File: config.mk
export PLATFORM = asap7
export DESIGN_NAME = seq_divider
export DESIGN_NICKNAME = d
export VERILOG_FILES = /design/src/rtl/seq_divider.sv
export SDC_FILE = /design/constraint.sdc
export NUM_CORES = 1
export LEC_CHECK = 0
export BUFFER_PORTS_ARGS = -buffer_cell BUFx2_ASAP7_75t_R
export CAP_MARGIN = 20
export CORE_ASPECT_RATIO = 1.5
export CORE_MARGIN = 0.5
export CORE_UTILIZATION = 66
export CORNER = BC
export DETAILED_ROUTE_END_ITERATION = 10
export GPL_ROUTABILITY_DRIVEN = 0
export GPL_TIMING_DRIVEN = 0
export PLACE_DENSITY_LB_ADDON = 0.08
export SLEW_MARGIN = 20
export SYNTH_ARGS = -nofsm -noshare
export SYNTH_HDL_FRONTEND = slang
export SYNTH_SLANG_ARGS = --single-unit
File: constraint.sdc
# times in ps, capacitances in fF
create_clock -name clk -period 1000 [get_ports clk]
set_clock_uncertainty 15 [all_clocks]
set_input_delay 0 -clock clk [delete_from_list [all_inputs] [get_ports clk]]
set_output_delay 0 -clock clk [all_outputs]
set_load 2 [all_outputs]
File: src/rtl/seq_divider.sv
// Iterative unsigned restoring divider: one quotient bit per clock,
// start/busy/done handshake, quotient or remainder returned on C.
module seq_divider #(
  parameter int unsigned WIDTH = 32
) (
  input  logic             clk,
  input  logic             reset,
  input  logic             start,
  input  logic [WIDTH-1:0] A,
  input  logic [WIDTH-1:0] B,
  input  logic             s,
  output logic             busy,
  output logic             done,
  output logic             dz,
  output logic [WIDTH-1:0] C
);

  localparam int unsigned CNT_W = $clog2(WIDTH + 1);

  typedef enum logic [1:0] {
    IDLE = 2'd0,
    RUN  = 2'd1,
    DONE = 2'd2
  } state_e;

  state_e             state_q, state_d;
  logic [WIDTH-1:0]   q_q, q_d;
  logic [WIDTH-1:0]   r_q, r_d;
  logic [WIDTH-1:0]   b_q, b_d;
  logic [WIDTH-1:0]   c_q, c_d;
  logic [CNT_W-1:0]   cnt_q, cnt_d;
  logic               sel_q, sel_d;
  logic               dz_q, dz_d;
  logic               busy_q, busy_d;
  logic               done_q, done_d;

  logic               accept;
  logic               last_iter;
  logic [WIDTH:0]     r_shift;
  logic [WIDTH:0]     trial;

  // The remainder is always below the divisor, so it is held in WIDTH bits;
  // only the shifted value and the trial subtraction need the extra bit.
  assign accept    = start && (state_q != RUN);
  assign last_iter = (cnt_q == CNT_W'(WIDTH - 1));
  assign r_shift   = {r_q, q_q[WIDTH-1]};
  assign trial     = r_shift - {1'b0, b_q};

  // State register
  always_ff @(posedge clk or negedge reset) begin
    if (!reset) state_q <= IDLE;
    else        state_q <= state_d;
  end

  // Next-state logic; a zero divisor skips straight to DONE
  always_comb begin
    state_d = state_q;
    case (state_q)
      IDLE: if (start) state_d = (B == '0) ? DONE : RUN;
      RUN:  if (last_iter) state_d = DONE;
      DONE: begin
        if (start) state_d = (B == '0) ? DONE : RUN;
        else       state_d = IDLE;
      end
      default: state_d = IDLE;
    endcase
  end

  // Handshake outputs decoded from the next state, then registered
  always_comb begin
    busy_d = (state_d == RUN);
    done_d = (state_d == DONE);
  end

  // Datapath next-state: operand capture, restoring step, result write
  always_comb begin
    q_d   = q_q;
    r_d   = r_q;
    b_d   = b_q;
    c_d   = c_q;
    cnt_d = cnt_q;
    sel_d = sel_q;
    dz_d  = dz_q;
    if (accept) begin
      q_d   = A;
      b_d   = B;
      sel_d = s;
      r_d   = '0;
      cnt_d = '0;
      if (B == '0) begin
        c_d  = s ? '1 : A;
        dz_d = 1'b1;
      end
    end else if (state_q == RUN) begin
      cnt_d = cnt_q + CNT_W'(1);
      if (!trial[WIDTH]) begin
        r_d = trial[WIDTH-1:0];
        q_d = {q_q[WIDTH-2:0], 1'b1};
      end else begin
        r_d = r_shift[WIDTH-1:0];
        q_d = {q_q[WIDTH-2:0], 1'b0};
      end
      if (last_iter) begin
        c_d  = sel_q ? q_d : r_d;
        dz_d = 1'b0;
      end
    end
  end

  // Datapath and output registers
  always_ff @(posedge clk or negedge reset) begin
    if (!reset) begin
      q_q    <= '0;
      r_q    <= '0;
      b_q    <= '0;
      c_q    <= '0;
      cnt_q  <= '0;
      sel_q  <= 1'b0;
      dz_q   <= 1'b0;
      busy_q <= 1'b0;
      done_q <= 1'b0;
    end else begin
      q_q    <= q_d;
      r_q    <= r_d;
      b_q    <= b_d;
      c_q    <= c_d;
      cnt_q  <= cnt_d;
      sel_q  <= sel_d;
      dz_q   <= dz_d;
      busy_q <= busy_d;
      done_q <= done_d;
    end
  end

  assign busy = busy_q;
  assign done = done_q;
  assign dz   = dz_q;
  assign C    = c_q;

endmodule
[After elaboration in Yosys (flattened, before gate mapping)]
Cells that the tools add are included.
Widths: inputs -> output; s select.
Word-level totals
  register bits: 140
  bits in latches: 0
  RAM bits: 0
  ROM bits: 0
  memories: 0
Operators by class
  add/subtract/negate cells: 2
  $mul: 0
  divide/modulo/power cells: 0
  $lt $le $gt $ge: 0
  equality and inequality tests: 7
  shifts and indexed selects: 0
  muxes and demuxes: 23
  bitwise logic cells: 0
  reductions and logical operators: 6
Operators with widths (count)
  $mux 32: 11
  $sub 33x32->33: 1
  $logic_not 32->1: 1
  $mux 6: 2
  $mux 2: 4
  $add 6x1->6 const B: 1
  $eq 6x5->1 const B: 1
  $pmux 2 s3: 1
  $mux 1: 5
  $eq 2x1->1 const B: 2
  $eq 2x2->1 const B: 2
  $ne 2x1->1 const B: 2
  $reduce_bool 2->1: 2
  $reduce_and 3->1: 1
  $logic_not 2->1: 1
  $logic_and 1x1->1: 1

[Logic depth before layout (Yosys ltp)]
Gate-level depths: netlist (run 1).
  word-level depth: 6
  mapped depth: 14

[Worst setup path after synthesis (run 1)]
OpenSTA, ideal clock, no wires.
  path kind: flip-flop to flip-flop
  start point: register q_q[31]
  end point: register r_q[8]
  arrival time: 296.6 ps
  data required time: 969.6 ps
  path slack: 672.9 ps
  stages on the path, launching flop included: 13
  buffers on the path: 1
  clock period less this slack: 327.1 ps
  path through: DFFASRHQNx1 AND2x2 FAx1 MAJx2 OA211x2 AO21x2 AND3x1 OAI21x1 NAND3x2 BUFx2 AO21x1 XNOR2x2 OAI21x1
Between the ends
  cells in the longest elaborated chain, start to end: 4
Ends and longest elaborated chain
  start: declaration: line 27  | logic [WIDTH-1:0] q_q, q_d;
  start signal: assignment: line 123  | q_q <= q_d;
  $sub 33x32->33: line 47  | assign trial = r_shift - {1'b0, b_q};
  $mux 32: line 96  | if (!trial[WIDTH]) begin
  $mux 32: line 94  | end else if (state_q == RUN) begin
  $mux 32: line 84  | if (accept) begin
  end signal: assignment: line 124  | r_q <= r_d;
  end: declaration: line 28  | logic [WIDTH-1:0] r_q, r_d;
Every way passes these cells. The select of a mux whose other input is x is not followed.
A chain may end at the register's enable or synchronous reset.

[Final worst setup path (run 1)]
  start point: register q_q[31]
  end point: register c_q[0] (netlist: C[0])
Between the ends
  cells in the longest elaborated chain, start to end: 6
Ends and longest elaborated chain
  $sub 33x32->33: line 47
  $mux 32 / $mux 1 (equally long branches): line 96
  $mux 32 *: line 104  | c_d = sel_q ? q_d : r_d;
  $mux 32 *: line 103  | if (last_iter) begin
  $mux 32 *: line 94
  $mux 32 *: line 84
  end signal: assignment: line 116  | c_q <= '0;
  end signal: assignment: line 126  | c_q <= c_d;
  end: declaration: line 30  | logic [WIDTH-1:0] c_q, c_d;
Mark *: on every way between the ends. The rest lies on a longest branch, timed or not. The select of a mux whose other input is x is not followed.

==> metrics.cfg, run 1 <==
[sta]
finalHoldViolCount = 1
worst_slew_pin_slew_ps = 95.4
tns_ps = 0
finalSetupViolCount = 0
slew_violations = 0
period_share = 0.380
min_period_ps = 380
rsz0062_at_grt = no
hold_ws_ps = -0.112
relSlewSlack = 0.702
max_freq_ghz = 2.63

[detailed_routing]
drtPass1Iterations = 6
wl_per_cell_um = 2.88
wirelength_um = 5680
drcViolationCount = 0
vias_per_cell = 8.19
ant_nets = 0
drt-initial-drc-count = 582
dr_total_vias = 16200

[pwr]
intPower_mw = 1.39
peakVddDrop_mv = 3.76
p_per_area_nw_per_um2 = 11900
swShare = 0.441
clockPowerShare = 0.090
p_leak_nw = 120
seqPwrFrac = 0.203
combinationalPowerShare = 0.707
p_sw_mw = 1.10

[synthesis]
syn-cell-area_um2 = 156
synth_warnings = 1
yosys-top-cells-area = DFFASRHQNx1 34%, XNOR2x2 6.7%, AO21x1 5.6%
synth_seq_cells = 138
synth_commonest_cells = 138 x DFFASRHQNx1, 120 x INVx1, 100 x AO21x1
synth.top_cell.area_share = 0.335
syn-instance-count = 1147
synth_area_per_cell_um2 = 0.136
synth-async-reset-ratio = 1.00
seq_area_frac_synth = 0.335
synth_flop_cell = DFFASRHQNx1
synth_top_area_cell = DFFASRHQNx1
synth_most_common_cell = DFFASRHQNx1
ys_types = 47

[floorplanning]
die_h_um = 19.8
die_area_um2 = 269
row_count = 69
core-area_um2 = 232
ioPinCount = 103
start_util = 0.671
die_w_um = 13.6

[setup_path]
max_stage_delay_ps = 57
cp_cell_sequence = AND2x2, FAx1, MAJx2, OA211x2, AO21x2, AND3x1, OAI21x1, NAND3x2, BUFx2, AO21x1, AO21x1, AO21x1, BUFx2
r2r_cells = 13
crit_top_cell = AO21x1
r2r-start = q_q[31]
rr_endpoint = C[0]
arrival_ps = 416
cp_data_required_time_ps = 1036
r2r_setup_slack_ps = 620
startpoint_type = flop
cp_max_fo = 10
criticalPathCategory = flop to flop
crit_path_top_delay_cell = DFFASRHQNx1
endpoint_kind = flop

[cts]
clock_sinks = 138
cts_htree_levels = 4
cts_tree = built
numCtsBuffers = 17
clk_latency_ps = 65
cts_max_path_buffers = 2
clk_pin_slew_worst_paths_ps = 13
root_buffer = BUFx4
cts.repair.resized = 0

[final_layout]
fillCellCount = 738
multiInputGateArea_um2 = 92.1
num-nets-final = 1892
drive_above_1_share = 0.502
area.growth.synth_to_final_pct = 34.4
n_antenna_cell = 0
seq_area_um2 = 52.3

[global_route]
grt_max_degree = 62
grt_pass1_vias = 14000
grtUsageTotal = 0.231
grt_pass1_wl_um = 7450
overflow = 0

[status]
status = complete, but fails checks
violations = negative hold slack

[placement]
dp_hpwl_um = 3110
io_buffers = 102

[min_path]
min-delay-start = A[18]
hp-class = input port to flop
min_to = C[18]
whs_path_depth = 7

[flow_run]
cap_violations = 0

## flip-flops by register name, indices dropped and copies added, names as in the netlist
name,flops
cnt_q,6
dz,1
q_q,32
b_q,32
done,1
sel_q,1
state_q,1
r_q,32
C,32
## critical path, delay by kind of cell (launching register included)
kind	cells	cell delay, ps
buffers and inverters	2	46
AOI/OAI and AO/OA	6	108
adders and majority gates	2	50
and+or+nand+nor	3	82
DFF	1	57
## logic make-up after synthesis
family / synth area share
AOI/OAI and AO/OA: 0.295
other: 0.000280
and+or+nand+nor: 0.200
adders and majority gates: 0.0106
xor gates and xnor gates: 0.0843
buffers and inverters: 0.0745
DFF: 0.335
## cell type report
cell class                      instances  share of cell area
Clock buffer                           23              0.0211
Inverter                              121              0.0253
Multi-Input combinational cell        816               0.439
Buffer                                 71              0.0301
Tie cell                              138              0.0288
Clock inverter                          9             0.00348
Sequential cell                       138               0.250
Tap cell                              138              0.0192
Timing Repair Buffer                  520               0.183
## per-layer routing
layer | global-route usage | vias to the layer above | wire length (um)
M1 | - | 5242 | -
M2 | 0.413 | 8302 | 1230
M3 | 0.527 | 2094 | 3060
M4 | 0.0446 | 505 | 801
M5 | 0.139 | 10 | 561
M6 | 0 | 6 | 5
M7 | 0 | - | 21
## worst max-delay path by stage
stage / startpoint / slack (ps) / cells past startpoint / endpoint
global route: q_q[31] / 619 / 13 / C[0]
CTS: q_q[31] / 636 / 13 / C[0]
global placement: q_q[31] / 642 / 13 / C[1]
floorplan: q_q[31] / 673 / 12 / r_q[8]
finish: q_q[31] / 620 / 13 / C[0]
detailed placement: q_q[31] / 641 / 12 / r_q[3]
## what timing repair did
item                                    in CTS  in global routing
hold buffers                               313                103
endpoints found under the setup margin       0                  0
hold endpoints to repair                   204                 38
setup buffers                                0                  0
## through the flow
stage / utilization / power, mW / worst slack (ps) / cells / cell area (um2)
after global placement: 0.747 / 2.02 / 642 / 1524 / 173
final: 0.902 / 2.48 / 620 / 1974 / 210
after CTS: 0.870 / 2.37 / 636 / 1871 / 202
after floorplan: - / 1.82 / 673 / 1284 / 162
after detailed placement: 0.749 / 2.04 / 641 / 1526 / 174
after global routing: 0.902 / 2.51 / 619 / 1974 / 210
## power by group through the flow
stage	sequential [mW]	combinational, mW	clock (mW)
global placement	0.496	1.53	0
CTS	0.492	1.66	0.217
global route	0.505	1.78	0.227
floorplan	0.474	1.35	0
detailed placement	0.495	1.54	0
finish	0.503	1.76	0.225
## layout by cell type, fill, tap and decap left out, types with 36 or more instances in the layout
master	instances
INVx1	120
TIEHIx1	138
AND3x1	40
BUFx2	571
NAND2x1	66
DFFASRHQNx1	138
AND2x2	93
XNOR2x2	65
AOI21x1	48
OR3x1	53
OAI21x1	36
OA211x2	66
AO21x1	100
No activity file was read; power rests on OpenSTA's default activity.
==> run 2, diff against run 1 <==
--- a/config.mk
+++ b/config.mk
@@ -9,7 +9,7 @@
 export CAP_MARGIN = 20
 export CORE_ASPECT_RATIO = 1.5
 export CORE_MARGIN = 0.5
-export CORE_UTILIZATION = 66
+export CORE_UTILIZATION = 61
 export CORNER = BC
 export DETAILED_ROUTE_END_ITERATION = 10
 export GPL_ROUTABILITY_DRIVEN = 0
==> constraint.sdc (replaced) <==
# times in ps, capacitances in fF
create_clock -name clk -period 390 [get_ports clk]
set_clock_uncertainty 15 [all_clocks]
set_input_delay 0 -clock clk [delete_from_list [all_inputs] [get_ports clk]]
set_output_delay 0 -clock clk [all_outputs]
set_load 2 [all_outputs]
==> metrics.cfg, run 2 (synthesized netlist as in run 1, its figures left out) <==
[detailed_routing]
drt-initial-drc-count = 431
wl_per_cell_um = 2.49
wl_m4_um = 550
wl_m2_um = 1260
vias_per_cell = 7.65
drtPass1Iterations = 6
wirelength_um = 4940
drcViolationCount = 0
dr_total_vias = 15200
ant_nets = 0
dr_wl_m3_um = 2840

[flow_run]
cap_violations = 0

[setup_path]
crit_family = compound AO/OA/AOI/OAI gates
arrival_ps = 409
criticalPathCategory = flop to flop
endpoint_kind = flop
critical_path_buf_inv_count = 2
startpoint_type = flop
crit_path_top_delay_cell = DFFASRHQNx1
max_stage_delay_ps = 55
cp_cell_sequence = AND2x2, FAx1, MAJx2, OA211x2, AO21x2, AND3x1, OAI21x1, AO21x1, BUFx6f, NAND2x2, BUFx6f, AO21x1, OA21x2
cp_max_fo = 10
r2r_setup_slack_ps = 16
cp_data_required_time_ps = 425

[floorplanning]
core-area_um2 = 253
die_area_um2 = 289
start_util = 0.617
die_h_um = 20.6
row_count = 72
ioPinCount = 103
die_w_um = 14.1

[global_route]
grt_pass1_wl_um = 6970
grtUsageTotal = 0.197
grt_max_degree = 58
overflow = 0
grt_pass1_vias = 13200

[cts]
cts_max_path_buffers = 2
numCtsBuffers = 17
cts_htree_levels = 4
cts_tree = built
postCtsSetupRepairBufs = 0
root_buffer = BUFx4
clk_latency_ps = 66
clock_sinks = 138
clk_pin_slew_worst_paths_ps = 14

[final_layout]
layout_common_cells = 574 x BUFx2, 138 x DFFASRHQNx1, 138 x TIEHIx1
drive_above_1_share = 0.503
area.growth.synth_to_final_pct = 34.7
fillCellCount = 1065
num-nets-final = 1896
n_antenna_cell = 0
mostFrequentLayoutCell = BUFx2
stdcell_count = 1984

[placement]
io_buffers = 102
dp_hpwl_um = 3110
dp_cells = 1532

[pwr]
p_leak_nw = 120
p_per_area_nw_per_um2 = 29700
peakVddDrop_mv = 8.58

[sta]
relSlewSlack = 0.437
finalSetupViolCount = 0
max_freq_ghz = 2.67
slew_violations = 0
min_period_ps = 374
tns_ps = 0
period_share = 0.959
rsz0062_at_grt = no
finalHoldViolCount = 0
worst_slew_pin_slew_ps = 180

[min_path]
hp-class = input port to flop

[status]
status = finished, final reports clean

-- run 2: area by class of cell --
type | count | area, um2 | share of cell area
Multi-Input combinational cell | 816 | 92.1 | 0.438
Sequential cell | 138 | 52.3 | 0.249
Timing Repair Buffer | 524 | 38.7 | 0.184
Buffer | 71 | 6.31 | 0.0300
Tie cell | 138 | 6.04 | 0.0287
Inverter | 121 | 5.31 | 0.0253
Tap cell | 144 | 4.20 | 0.0200
Clock buffer | 21 | 4.18 | 0.0199
Clock inverter | 11 | 0.991 | 0.00472
-- run 2: report_power, final --
| part | internal (mW) | leakage [nW] | switching (mW) | total, mW |
|---|---|---|---|---|
| logic | 2.27 | 99.2 | 2.13 | 4.41 |
| clock network | 0.318 | 4.72 | 0.249 | 0.567 |
| registers | 0.959 | 16.5 | 0.319 | 1.28 |
| total | 3.55 | 120 | 2.70 | 6.25 |
-- run 2: stage by stage --
stage	power [mW]	cell area, um2	hold slack (ps)	util	worst slack, ps
global placement	5.20	174	0.774	0.686	31.7
finish	6.25	210	2.39	0.831	16.0
floorplan	4.67	162	-31.9	-	62.9
global route	6.36	210	0.590	0.831	15.2
CTS	6.08	202	-33.4	0.800	25.2
detailed placement	5.22	174	1.03	0.689	30.4
-- run 2: final timing paths --
path                            cells past startpoint  startpoint        to
worst max-delay path                               13     q_q[31]      C[1]
worst min register to register                      1    cnt_q[4]  cnt_q[4]
worst min-delay path                                7       A[14]     C[14]
min in group asynchronous                           5       reset    b_q[8]
worst max register to register                     13     q_q[31]      C[1]
max in group asynchronous                           7       reset      done
-- run 2: layer usage --
layer,track usage,vias to the layer above
M1,-,5248
M2,0.367,8080
M3,0.471,1552
M4,0.0302,293
M5,0.0787,2
M6,0,0
M7,0,-
-- run 2: worst min-delay path, delay by kind of cell --
kind / cells / cell delay, ps
buffers and inverters: 4 / 49
AOI/OAI and AO/OA: 2 / 36
and+or+nand+nor: 1 / 7
-- run 2: timing repair --
item,CTS,global route
resized for setup,0,0
hold buffers,314,106
hold endpoints to repair,210,44
